--- config.mk ---
export PLATFORM = asap7
export DESIGN_NAME = pwm_multi
export DESIGN_NICKNAME = d
export VERILOG_FILES = /design/src/rtl/pwm_multi.sv
export SDC_FILE = /design/constraint.sdc
export NUM_CORES = 1
export LEC_CHECK = 0
export BUFFER_PORTS_ARGS = -buffer_cell BUFx2_ASAP7_75t_R
export CAP_MARGIN = 10
export CORE_MARGIN = 1
export CORE_UTILIZATION = 31
export CORNER = WC
export DETAILED_ROUTE_END_ITERATION = 8
export GPL_TIMING_DRIVEN = 0
export PLACE_DENSITY_LB_ADDON = 0.25
export SLEW_MARGIN = 40
export SYNTH_ARGS = -nofsm -noshare
export SYNTH_HDL_FRONTEND = slang
export SYNTH_SLANG_ARGS = --single-unit
export TNS_END_PERCENT = 50
--- constraint.sdc ---
# times in ps, capacitances in fF
create_clock -name clk -period 730 [get_ports clk]
set_clock_uncertainty 5 [all_clocks]
set_input_delay 73 -clock clk [delete_from_list [all_inputs] [get_ports clk]]
set_output_delay 73 -clock clk [all_outputs]
set_load 5 [all_outputs]
--- src/rtl/pwm_multi.sv ---
// pwm_multi: multi-channel PWM generator.
// One shared period counter feeds CHANNELS compare channels. It supports
// edge-aligned and center-aligned counting and per-channel output inversion.
// New settings are captured into a shadow set on load. They are copied into
// the active set only at a period boundary, so an update never produces a
// truncated or stretched pulse.
module pwm_multi #(
  parameter int WIDTH    = 12,
  parameter int CHANNELS = 4
) (
  input  logic                      clk,
  input  logic                      rst,
  input  logic [WIDTH-1:0]          period,
  input  logic [CHANNELS*WIDTH-1:0] compare,
  input  logic                      center,
  input  logic [CHANNELS-1:0]       invert,
  input  logic                      load,
  output logic                      pending,
  output logic                      sync,
  output logic [CHANNELS-1:0]       m
);

  localparam logic [WIDTH-1:0] ONE = {{(WIDTH-1){1'b0}}, 1'b1};

  // Shadow set: written by load, waits for the next boundary.
  logic [WIDTH-1:0]          sh_period_reg;
  logic [CHANNELS*WIDTH-1:0] sh_cmp_reg;
  logic                      sh_center_reg;
  logic [CHANNELS-1:0]       sh_invert_reg;

  // Active set: drives the counter and the compare channels.
  logic [WIDTH-1:0]          act_period_reg;
  logic [CHANNELS*WIDTH-1:0] act_cmp_reg;
  logic                      act_center_reg;
  logic [CHANNELS-1:0]       act_invert_reg;

  logic [WIDTH-1:0]          ctr_reg, ctr_next;
  logic                      dir_down_reg, dir_down_next;
  logic                      pending_reg, pending_next;
  logic                      sync_reg;
  logic [CHANNELS-1:0]       m_reg, m_next;
  logic                      boundary;
  logic                      transfer;

  // Boundary detection for the current count under the active settings.
  always_comb begin
    boundary = 1'b0;
    if (act_period_reg == '0) begin
      boundary = 1'b1;
    end else if (!act_center_reg) begin
      boundary = (ctr_reg == act_period_reg);
    end else begin
      // A center period of 1 has no descending phase, so it ends at the top.
      boundary = (dir_down_reg && (ctr_reg == ONE)) ||
                 ((ctr_reg == act_period_reg) && (act_period_reg <= ONE));
    end
  end

  assign transfer = boundary && pending_reg;

  // Counter and direction update. Every boundary restarts the count at 0 going up.
  always_comb begin
    ctr_next      = ctr_reg;
    dir_down_next = dir_down_reg;
    if (boundary) begin
      ctr_next      = '0;
      dir_down_next = 1'b0;
    end else if (!act_center_reg) begin
      ctr_next = ctr_reg + ONE;
    end else if (!dir_down_reg) begin
      if (ctr_reg == act_period_reg) begin
        ctr_next      = ctr_reg - ONE;
        dir_down_next = 1'b1;
      end else begin
        ctr_next = ctr_reg + ONE;
      end
    end else begin
      ctr_next = ctr_reg - ONE;
    end
  end

  // Pending flag. A load always leaves a set waiting; otherwise a boundary consumes it.
  always_comb begin
    pending_next = pending_reg;
    if (load) begin
      pending_next = 1'b1;
    end else if (boundary) begin
      pending_next = 1'b0;
    end
  end

  // Per-channel compare with optional inversion.
  genvar gi;
  generate
    for (gi = 0; gi < CHANNELS; gi++) begin : g_ch
      assign m_next[gi] = (act_cmp_reg[gi*WIDTH +: WIDTH] > ctr_reg) ^ act_invert_reg[gi];
    end
  endgenerate

  // Shadow capture on load and the pending flag.
  always_ff @(posedge clk) begin
    if (rst) begin
      sh_period_reg <= '1;
      sh_cmp_reg    <= '0;
      sh_center_reg <= 1'b0;
      sh_invert_reg <= '0;
      pending_reg   <= 1'b0;
    end else begin
      if (load) begin
        sh_period_reg <= period;
        sh_cmp_reg    <= compare;
        sh_center_reg <= center;
        sh_invert_reg <= invert;
      end
      pending_reg <= pending_next;
    end
  end

  // Active set update. The copy uses the shadow value from before any same-cycle load.
  always_ff @(posedge clk) begin
    if (rst) begin
      act_period_reg <= '1;
      act_cmp_reg    <= '0;
      act_center_reg <= 1'b0;
      act_invert_reg <= '0;
    end else if (transfer) begin
      act_period_reg <= sh_period_reg;
      act_cmp_reg    <= sh_cmp_reg;
      act_center_reg <= sh_center_reg;
      act_invert_reg <= sh_invert_reg;
    end
  end

  // Shared period counter.
  always_ff @(posedge clk) begin
    if (rst) begin
      ctr_reg      <= '0;
      dir_down_reg <= 1'b0;
    end else begin
      ctr_reg      <= ctr_next;
      dir_down_reg <= dir_down_next;
    end
  end

  // Registered outputs, one cycle behind the count they describe.
  always_ff @(posedge clk) begin
    if (rst) begin
      m_reg    <= '0;
      sync_reg <= 1'b0;
    end else begin
      m_reg    <= m_next;
      sync_reg <= boundary;
    end
  end

  assign m       = m_reg;
  assign sync    = sync_reg;
  assign pending = pending_reg;

endmodule

* Word level (Yosys, flattened, before mapping)
Cells that the tools add are included.
** Storage, ports and cells
- Register bits after elaboration :: 149
- Input bits :: 68
- Output and inout bits :: 6
- Logic and storage cells :: 42
** Operators by class
- $add $sub $neg :: 2
- Order comparisons :: 5
- Equality and inequality tests :: 2
- Muxes and demuxes :: 9
- Bitwise gates (word level) :: 4
- Reductions and logical operators :: 7
** Operator list (number)
- $gt 12x12->1 :: 4
- $mux 12 :: 3
- $add 12x1->12 const B :: 1
- $eq 12x1->1 const B :: 1
- $eq 12x12->1 :: 1
- $le 12x1->1 const B :: 1
- $logic_not 12->1 :: 1
- $sub 12x1->12 const B :: 1
- $mux 1 :: 6
- $xor 1x1->1 :: 4
- $logic_and 1x1->1 :: 3
- $reduce_bool 2->1 :: 1
- $reduce_or 2->1 :: 1
- $logic_or 1x1->1 :: 1

* Longest topological paths before layout
Gate-level depths: netlist of the first run.
- Depth after elaboration :: 7
- Mapped depth :: 11
- Gate-level depth less buffers :: 7

* Worst setup path before layout of the first run
No wires, ideal clock.
- Path type :: reg-to-reg
- From :: reg ctr_reg[6]
- To :: reg act_cmp_reg[43]
- Setup time :: 26.8 ps
- Data arrival time :: 525.5 ps
- Slack :: 172.6 ps
- Cell stages (with the launch flop) :: 12
- Clock period less this slack :: 557.4 ps
- Cells stage by stage :: DFFHQNx1 -> BUFx6f -> XOR2x2 -> OR4x1 -> OR3x1 -> AO21x1 -> AO21x2 -> BUFx12f -> BUFx12f -> NAND2x1 -> OA211x2 -> BUFx6f
** Between the ends
- Cells in the longest elaborated chain, start to end :: 6
** RTL lines
- start: declaration :: RTL line 37 : logic [WIDTH-1:0] ctr_reg, ctr_next;
- start signal: assignment :: RTL line 140 : ctr_reg <= ctr_next;
- $eq 12x1->1 / $eq 12x12->1 (equally long branches) :: RTL line 54, 51, 55
- $logic_and 1x1->1, on equally long branches :: RTL line 54, 55
- $logic_or 1x1->1 :: RTL line 54 : boundary = (dir_down_reg && (ctr_reg == ONE)) ||
- $mux 1 (*) :: RTL line 50 : end else if (!act_center_reg) begin
- $mux 1 (*) :: RTL line 48 : if (act_period_reg == '0) begin
- $logic_and 1x1->1 (*) :: RTL line 59 : assign transfer = boundary && pending_reg;
- end signal: assignment :: RTL line 128 : act_cmp_reg <= sh_cmp_reg;
- end: declaration :: RTL line 33 : logic [CHANNELS*WIDTH-1:0] act_cmp_reg;
Every way passes the cells marked *; elsewhere a longest branch is shown, timed or not.
A chain may end at the register's enable or synchronous reset.

* Final worst setup path of the first run
- From :: reg ctr_reg[5]
- To :: reg act_cmp_reg[43]
The elaborated chain is that of the path after synthesis.

==> results of run 1 <==
## layout by cell type (no fill, tap or decap), types with 5 or more instances in the layout
cell,netlist,routed
XOR2x2,18,18
AO21x1,36,36
BUFx10,0,16
AOI21x1,6,6
OA22x2,6,6
AND2x2,16,16
BUFx2,109,193
AND4x1,11,11
BUFx3,41,41
BUFx6f,8,8
AND3x1,10,10
INVx1,76,76
DFFHQNx1,149,149
OAI22x1,7,7
XNOR2x2,46,46
NAND2x1,161,161
AO221x1,8,8
AO22x1,6,6
BUFx4f,4,5
OR2x2,17,17
OR4x1,9,9
AND5x1,10,10
NOR2x1,15,15
OA211x2,114,114
OR3x1,5,5
OAI21x1,5,5
## timing repair
item,4_1_cts,5_1_grt
hold buffers,2,7
endpoints found under the setup margin,0,0
setup buffers,0,0
endpoints found under the hold margin,1,7
## cell type report
class / count / share of cell area
multi-input cells: 532 / 0.432
flip-flops and latches: 149 / 0.320
well taps: 144 / 0.0309
clock inverters: 7 / 0.00451
clock buffers: 24 / 0.0396
plain buffers: 166 / 0.105
repair buffers: 82 / 0.0440
inverters: 76 / 0.0245
## kinds of logic after synthesis
| family | count (synthesis) | synth area share |
|---|---|---|
| buffers and inverters | 242 | 0.147 |
| AND/OR/NAND/NOR | 259 | 0.197 |
| AO/OA/AOI/OAI | 206 | 0.204 |
| flip-flops | 149 | 0.363 |
| adder cells (fa/ha/maj) | 3 | 0.00329 |
| XOR/XNOR | 64 | 0.0858 |
## worst min-delay path, delay by kind of cell
kind	cells	cell delay [ps]
buffers and inverters	1	23
AOI/OAI and AO/OA	1	31
and+or+nand+nor	1	33
## Yosys cell counts, drive strengths merged (2+ instances only)
| library cell | n | area (sq um) |
|---|---|---|
| AO32 | 4 | 0.467 |
| AND4 | 11 | 1.12 |
| AO31 | 2 | 0.467 |
| NAND2 | 161 | 14.1 |
| OR5 | 2 | 0.233 |
| NOR2 | 15 | 1.31 |
| MAJ | 3 | 0.394 |
| AO22 | 6 | 0.787 |
| OR4 | 9 | 0.919 |
| NAND3 | 3 | 0.481 |
| AND2 | 16 | 1.40 |
| OA211 | 114 | 13.3 |
| OAI21 | 5 | 0.583 |
| OR3 | 5 | 0.437 |
| XNOR2 | 46 | 7.38 |
| AO21 | 37 | 3.25 |
| OAI22 | 7 | 1.02 |
| AO211 | 2 | 0.467 |
| DFFHQN | 149 | 43.4 |
| XOR2 | 18 | 2.89 |
| AOI21 | 6 | 0.700 |
| OA21 | 4 | 0.408 |
| OA22 | 6 | 0.875 |
| INV | 76 | 3.32 |
| AND3 | 10 | 0.875 |
| OR2 | 17 | 1.49 |
| AO221 | 8 | 1.17 |
| AND5 | 10 | 1.17 |
| BUF | 166 | 14.2 |
| OA31 | 2 | 0.437 |
## metal layers
layer / routed length, um / track usage
M3: 1260 / 0.138
M2: 1100 / 0.156
M4: 142 / 0.0197
M6: 0 / 0
M5: 54 / 0.0142
M7: 0 / 0
## path summary, 6_finish.rpt
kind | from | slack (ps) | endpoint | depth (start not counted)
setup / recovery | ctr_reg[5] | 117 | act_cmp_reg[43] | 10
hold / removal | period[8] | 9 | sh_period_reg[8] | 3
setup reg to reg | ctr_reg[5] | 117 | act_cmp_reg[43] | 10
hold reg to reg | sh_period_reg[8] | 98 | act_period_reg[8] | 2
## report_power, final
part / switching, mW / internal [mW] / leakage (nW)
combinational: 0.0206 / 0.0258 / 1420
clock: 0.0770 / 0.126 / 123
sequential: 0.00470 / 0.197 / 414
## per-stage QoR
| stage | hold WS (ps) | power (mW) | area, sq um | std cells | setup slack (ps) |
|---|---|---|---|---|---|
| finish | 9.30 | 0.454 | 136 | 1180 | 117 |
| global route | 0.141 | 0.466 | 136 | 1180 | 105 |
| CTS | 0.244 | 0.457 | 135 | 1173 | 124 |
| detailed placement | 100 | 0.256 | 129 | 1140 | 126 |
| global placement | 100 | 0.256 | 129 | 1140 | 125 |
| floorplan | 81.7 | 0.245 | 120 | 923 | 173 |
==> out/metrics.cfg, run 1 <==
[status]
status = complete, no violations

[layout]
area_delta_synth_final_pct = 13.5
final_net_count = 1092
multi_input_comb_area_sq_um = 58.6
drive_gt1_frac = 0.493
layout.area.seq_sq_um = 43.4
antennaDiodeCount = 0
post-route-util = 0.356
nFillCells = 1845

[power_and_ir_drop]
p_leak_nw = 1960
ir_drop_mv = 1.24
power_density_mw_per_mm2 = 3340

[setup_path]
worstPathArrival_ps = 713
endpoint_kind = register
cp-start-kind = register
cp.required_ps = 830
crit_top_cell = BUFx12f
path_cells = XOR2x2 > OR4x1 > OR3x1 > AO21x1 > AO21x2 > BUFx12f > BUFx12f > NAND2x1 > OA211x2 > BUFx6f
critPathSlowestCell = DFFHQNx1
critPathKind = register to register
crit_buf_inv = 3
cp_max_fo = 10
crit_family = simple AND/OR/NAND/NOR gates
cp_slowest_stage_delay_ps = 117

[logic_synthesis]
synth.distinct_cells = 38
synth_area_sq_um = 120
synthCells = 923
ys_warn_count = 1
synth_fp_nets = 991
async_flop_share = 0
synth_seq_cells = 149
seq_area_frac_synth = 0.363
avgSynthCellArea_sq_um = 0.130
synthFlopType = DFFHQNx1

[sta]
worst_slew_pin_slew_ps = 144
finalSetupViolCount = 0
rsz0062_at_grt = false
hold_viol = 0
fin_crit_sh = 0.840
period_needed_ps = 613
slew_violations = 0
relSlewSlack = 0.551
setup_tns_ps = 0
max_clock_freq_mhz = 1630

[cts]
clockBufferDepth = 2
cts_max_level = 4
cts_resized = 0
clk_latency_ps = 126
cts_root_buffer = BUFx4
clock_sinks = 149
clk_pin_slew_worst_paths_ps = 24
numCtsBuffers = 17
cts_tree = done

[global_routing]
gr-total-overflow = 0
grt_pass1_wl_mm = 3.90
grt_max_degree = 17
grt_usage = 0.0676
grt_pass1_vias = 7299

[drt]
num_vias = 7992
antenna_left = 0
drt-vias-per-instance = 6.77
wl_per_cell_um = 2.17
route.detailed.drc = 0
drtIter0Drc = 188
drt-total-wl_mm = 2.56
drt_pass1_iterations = 4

[placed_design]
gp_congestion = 0.569
portBuffers = 73
place_hpwl_mm = 1.95

[floorplan]
die_area_sq_um = 468
die_h_um = 21.6
dieWidth_um = 21.6
core_area_sq_um = 381
io_pins = 74
initial_core_util = 0.314
rows = 72

[min_path]
hold_class = primary input to register

[flow_run]
maxCapViolCount = 0

Note: power is estimated with default switching activity, not from simulation.
==> inputs of run 2 (changes only) <==
Clock period 730 ps to 610 ps, I/O delays scaled along.
==> out/metrics.cfg, run 2 (synthesis gave the netlist of run 1 again) <==
[sta]
slew_violations = 0  ; unchanged
relSlewSlack = 0.550  ; was 0.551
worst_slew_pin_slew_ps = 144  ; about the same
period_needed_ps = 597  ; was 613 ps
setup_ws_ps = 12.9  ; was 117 ps
hold_viol = 0  ; unchanged
finalSetupViolCount = 0  ; unchanged
max_clock_freq_mhz = 1670  ; was 1630 MHz
fin_crit_sh = 0.979  ; was 0.840
setup_tns_ps = 0  ; unchanged
whs_ps = 7.16  ; was 9.30 ps

[power_and_ir_drop]
total_power_mw = 0.547  ; was 0.454 mW
ir_drop_mv = 1.49  ; was 1.24 mV
p_leak_nw = 2010  ; was 1960 nW
power_density_mw_per_mm2 = 3920  ; was 3340 mW/mm^2

[cts]
clk_pin_slew_worst_paths_ps = 25  ; was 24 ps
cts_max_level = 4  ; unchanged
clockBufferDepth = 2  ; unchanged
cts_root_buffer = BUFx4  ; unchanged
numCtsBuffers = 17  ; unchanged
cts_resized = 0  ; unchanged
cts_tree = done  ; unchanged
clk_latency_ps = 127  ; was 126 ps
clock_sinks = 149  ; unchanged

[drt]
route.detailed.drc = 0  ; unchanged
wl_per_cell_um = 2.09  ; was 2.17 um
drt_pass1_iterations = 4  ; unchanged
antenna_left = 0  ; unchanged
num_vias = 8179  ; was 7992
drt-vias-per-instance = 6.64  ; was 6.77
drtIter0Drc = 160  ; was 188
drt-total-wl_mm = 2.58  ; was 2.56 mm

[setup_path]
cp.required_ps = 710  ; was 830 ps
critPathKind = register to register  ; unchanged
reg2reg_from = ctr_reg[2]  ; was ctr_reg[5]
worstPathArrival_ps = 697  ; was 713 ps
cp_slowest_stage_delay_ps = 115  ; was 117 ps
cp_max_fo = 10  ; unchanged
endpoint_kind = register  ; unchanged
rrSetupSlack_ps = 13  ; was 117 ps
reg2reg_depth = 10  ; unchanged
crit_family = compound AO/OA/AOI/OAI gates  ; was simple AND/OR/NAND/NOR gates
crit_top_cell = BUFx12f  ; unchanged
critPathSlowestCell = DFFHQNx1  ; unchanged
crit_buf_inv = 3  ; unchanged
worstReg2RegEnd = act_cmp_reg[43]  ; unchanged
path_cells = XOR2x2 > OR4x1 > OR3x1 > AO21x1 > AO21x2 > BUFx12f > BUFx12f > NAND2x1 > OA211x2 > BUFx6f  ; unchanged
cp-start-kind = register  ; unchanged

[placed_design]
portBuffers = 73  ; unchanged
place_hpwl_mm = 1.95  ; unchanged
gp_congestion = 0.569  ; unchanged
dp_slack_ps = 5.78  ; was 126 ps

[global_routing]
grt_usage = 0.0677  ; was 0.0676
gr-total-overflow = 0  ; unchanged
grt_max_degree = 17  ; unchanged
grt_pass1_wl_mm = 3.92  ; was 3.90 mm
grt_pass1_vias = 7388  ; was 7299

[min_path]
hp-start = compare[34]  ; was period[8]
worstHoldEndpoint = sh_cmp_reg[34]  ; was sh_period_reg[8]
min_path_cells = 3  ; unchanged
hold_class = primary input to register  ; unchanged

[layout]
antennaDiodeCount = 0  ; unchanged
post-route-util = 0.366  ; was 0.356
drive_gt1_frac = 0.517  ; was 0.493
final_common_cell = BUFx2  ; unchanged
final_cell_mix = 245 x BUFx2, 161 x NAND2x1, 149 x DFFHQNx1, 114 x OA211x2, 76 x INVx1  ; was 193 x BUFx2, 161 x NAND2x1, 149 x DFFHQNx1, 114 x OA211x2, 76 x INVx1
final_net_count = 1144  ; was 1092
area_delta_synth_final_pct = 16.7  ; was 13.5%
nFillCells = 1863  ; was 1845

[floorplan]
core_area_sq_um = 381  ; unchanged
io_pins = 74  ; unchanged
dieWidth_um = 21.6  ; unchanged
die_h_um = 21.6  ; unchanged
rows = 72  ; unchanged
initial_core_util = 0.314  ; unchanged
die_area_sq_um = 468  ; unchanged

[status]
status = complete, no violations  ; unchanged

[flow_run]
maxCapViolCount = 0  ; unchanged

==> run 2: final cells by class <==
class	instances	area [sq um]	share of cell area
Multi-Input combinational cell	532	58.6	0.420
Inverter	76	3.32	0.0238
Timing Repair Buffer	134	9.77	0.0700
Sequential cell	149	43.4	0.311
Tap cell	144	4.20	0.0301
Clock buffer	24	5.38	0.0386
Clock inverter	7	0.612	0.00439
Buffer	166	14.2	0.102
==> run 2: routing by layer <==
layer	wire length, um	GRT usage	part of all wire
M7	0	0	0
M6	0	0	0
M5	57	0.0142	0.022
M4	123	0.0196	0.048
M3	1270	0.139	0.49
M2	1120	0.156	0.44
==> run 2: worst register-to-register path: stages, from the launching register on <==
cell,delay (ps)
DFFHQNx1,115
XOR2x2,62
OR4x1,65
OR3x1,60
AO21x1,51
AO21x2,52
BUFx12f,38
BUFx12f,42
NAND2x1,19
OA211x2,45
BUFx6f,23
==> run 2: power breakdown <==
group	switching, mW	internal (mW)	total, mW
logic	0.0256	0.0339	0.0610
registers	0.00563	0.236	0.242
clock network	0.0925	0.151	0.244
==> run 2: how the worst max path moves through the flow <==
stage	slack (ps)	cells after the start	start	endpoint
2_1_floorplan	53	11	ctr_reg[6]	act_cmp_reg[43]
3_3_place_gp	5	10	ctr_reg[5]	act_cmp_reg[43]
3_5_place_dp	6	10	ctr_reg[5]	act_cmp_reg[43]
4_1_cts	4	10	ctr_reg[5]	act_cmp_reg[43]
5_1_grt	-0.3	11	ctr_reg[6]	act_cmp_reg[38]
6_report	13	10	ctr_reg[2]	act_cmp_reg[43]
==> run 2: repair_timing <==
action	4_1_cts	5_1_grt
setup buffers	0	3
endpoints found under the hold margin	21	36
setup endpoints to repair	0	26
hold buffers	22	36
==> run 2: through the flow <==
stage | instances | instance area [sq um]
after floorplan | 923 | 120
after global placement | 1140 | 129
after detailed placement | 1140 | 129
after CTS | 1193 | 137
after global routing | 1232 | 140
final | 1232 | 140
==> inputs of run 3 (changes only) <==
Clock period 610 ps to 770 ps, I/O delays scaled along.
==> out/metrics.cfg, run 3 (synthesis gave the netlist of run 1 again) <==
[drt]
drtIter0Drc = 156  ; was 160
drt-total-wl_mm = 2.56  ; was 2.58 mm
m2_length_mm = 1.10  ; was 1.12 mm
drt_pass1_iterations = 4  ; unchanged
highest-signal-layer = M5  ; unchanged
wl_m3_mm = 1.26  ; was 1.27 mm
route.detailed.drc = 0  ; unchanged
drt-vias-per-instance = 6.79  ; was 6.64
wl_per_cell_um = 2.18  ; was 2.09 um
antenna_left = 0  ; unchanged
m4_length_um = 144  ; was 123 um
num_vias = 7955  ; was 8179

[layout]
area_delta_synth_final_pct = 13.0  ; was 16.7%
nFillCells = 1839  ; was 1863
drive_gt1_frac = 0.489  ; was 0.517
final_net_count = 1084  ; was 1144
multi_input_comb_area_sq_um = 58.6  ; unchanged
layout.area.seq_sq_um = 43.4  ; unchanged
final_common_cell = BUFx2  ; unchanged
antennaDiodeCount = 0  ; unchanged
final_cells = 1172  ; was 1232
final_cell_mix = 185 x BUFx2, 161 x NAND2x1, 149 x DFFHQNx1, 114 x OA211x2, 76 x INVx1  ; was 245 x BUFx2, 161 x NAND2x1, 149 x DFFHQNx1, 114 x OA211x2, 76 x INVx1
post-route-util = 0.355  ; was 0.366

[placed_design]
place_hpwl_mm = 1.95  ; unchanged
dp_slack_ps = 166  ; was 5.78 ps
portBuffers = 73  ; unchanged
gp_congestion = 0.569  ; unchanged
placed_cells = 1140  ; unchanged

[power_and_ir_drop]
ir_drop_mv = 1.17  ; was 1.49 mV
p_leak_nw = 1950  ; was 2010 nW
power_density_mw_per_mm2 = 3180  ; was 3920 mW/mm^2

[sta]
hold_viol = 0  ; unchanged
fin_crit_sh = 0.795  ; was 0.979
setup_tns_ps = 0  ; unchanged
period_needed_ps = 612  ; was 597 ps
slew_violations = 0  ; unchanged
rsz0062_at_grt = false
max_clock_freq_mhz = 1630  ; was 1670 MHz
setup_ws_ps = 158  ; was 12.9 ps
relSlewSlack = 0.549  ; was 0.550
finalSetupViolCount = 0  ; unchanged
worst_slew_pin_slew_ps = 144  ; about the same

[cts]
cts_resized = 0  ; unchanged
clk_pin_slew_worst_paths_ps = 24  ; was 25 ps
cts_root_buffer = BUFx4  ; unchanged
cts_tree = done  ; unchanged
clock_sinks = 149  ; unchanged
postCtsSetupBuffers = 0  ; unchanged
numCtsBuffers = 17  ; unchanged
clockBufferDepth = 2  ; unchanged
clk_latency_ps = 127  ; about the same
cts_max_level = 4  ; unchanged
cts_hold_buf = 1  ; was 22

[setup_path]
cp_slowest_stage_delay_ps = 117  ; was 115 ps
cp.required_ps = 870  ; was 710 ps
reg2reg_depth = 10  ; unchanged
cp_max_fo = 10  ; unchanged
rrSetupSlack_ps = 158  ; was 13 ps
crit_top_cell = BUFx12f  ; unchanged
worstReg2RegEnd = act_cmp_reg[43]  ; unchanged
worstPathArrival_ps = 712  ; was 697 ps
reg2reg_from = ctr_reg[5]  ; was ctr_reg[2]
path_cells = XOR2x2 > OR4x1 > OR3x1 > AO21x1 > AO21x2 > BUFx12f > BUFx12f > NAND2x1 > OA211x2 > BUFx6f  ; unchanged
critPathKind = register to register  ; unchanged
endpoint_kind = register  ; unchanged
cp-start-kind = register  ; unchanged
worstSetupStartpoint = ctr_reg[5]  ; was ctr_reg[2]
critPathSlowestCell = DFFHQNx1  ; unchanged

[min_path]
worstHoldEndpoint = pending  ; was sh_cmp_reg[34]
hold_class = primary input to register  ; unchanged
min_path_cells = 3  ; unchanged
hp-start = load  ; was compare[34]

[global_routing]
grt_pass1_vias = 7297  ; was 7388
grt_pass1_wl_mm = 3.90  ; was 3.92 mm
grt_max_degree = 17  ; unchanged
grt_usage = 0.0676  ; was 0.0677
gr-total-overflow = 0  ; unchanged

[floorplan]
die_area_sq_um = 468  ; unchanged
core_area_sq_um = 381  ; unchanged
die_h_um = 21.6  ; unchanged
dieWidth_um = 21.6  ; unchanged
initial_core_util = 0.314  ; unchanged
rows = 72  ; unchanged
io_pins = 74  ; unchanged

[status]
status = complete, no violations  ; unchanged

[flow_run]
maxCapViolCount = 0  ; unchanged

-- run 3: changes by cell type in the layout (fill, tap and decap cells not counted) --
cell | before | now
BUFx2 | 245 | 185
-- run 3: worst max-delay path by stage --
stage          cells after the start              end
2_1_floorplan                     11  act_cmp_reg[43]
3_3_place_gp                      10  act_cmp_reg[43]
3_5_place_dp                      10  act_cmp_reg[43]
4_1_cts                           10  act_cmp_reg[43]
5_1_grt                           10  act_cmp_reg[38]
6_report                          10  act_cmp_reg[43]
-- run 3: layer usage --
metal,GRT usage,vias up
M1,-,3194
M7,0,-
M3,0.138,315
M4,0.0197,66
M2,0.155,4380
M5,0.0142,0
M6,0,0
-- run 3: per-stage QoR --
step / total power, mW / hold slack (ps) / area (sq um)
4_1_cts: 0.433 / 3.72 / 135
5_1_grt: 0.442 / 1.78 / 135
6_report: 0.430 / 10.8 / 135
2_1_floorplan: 0.232 / 85.7 / 120
3_5_place_dp: 0.243 / 100 / 129
3_3_place_gp: 0.243 / 100 / 129
-- run 3: final cells by class --
cell class              count  area share
clock buffers              24      0.0398
flip-flops and latches    149       0.321
plain buffers             166       0.105
clock inverters             7     0.00453
inverters                  76      0.0246
repair buffers             74      0.0399
multi-input cells         532       0.434
well taps                 144      0.0311
-- run 3: critical path: cells and delay by family, from the launching register on --
kind	cells	cell delay, ps
AND/OR/NAND/NOR	3	154
AO/OA/AOI/OAI	3	149
flip-flops	1	117
buffers and inverters	3	96
XOR/XNOR	1	60
-- run 3: power by group --
group,switching [mW],internal [mW],total [mW]
clock network,0.0730,0.120,0.193
registers,0.00446,0.187,0.192
logic,0.0194,0.0240,0.0448
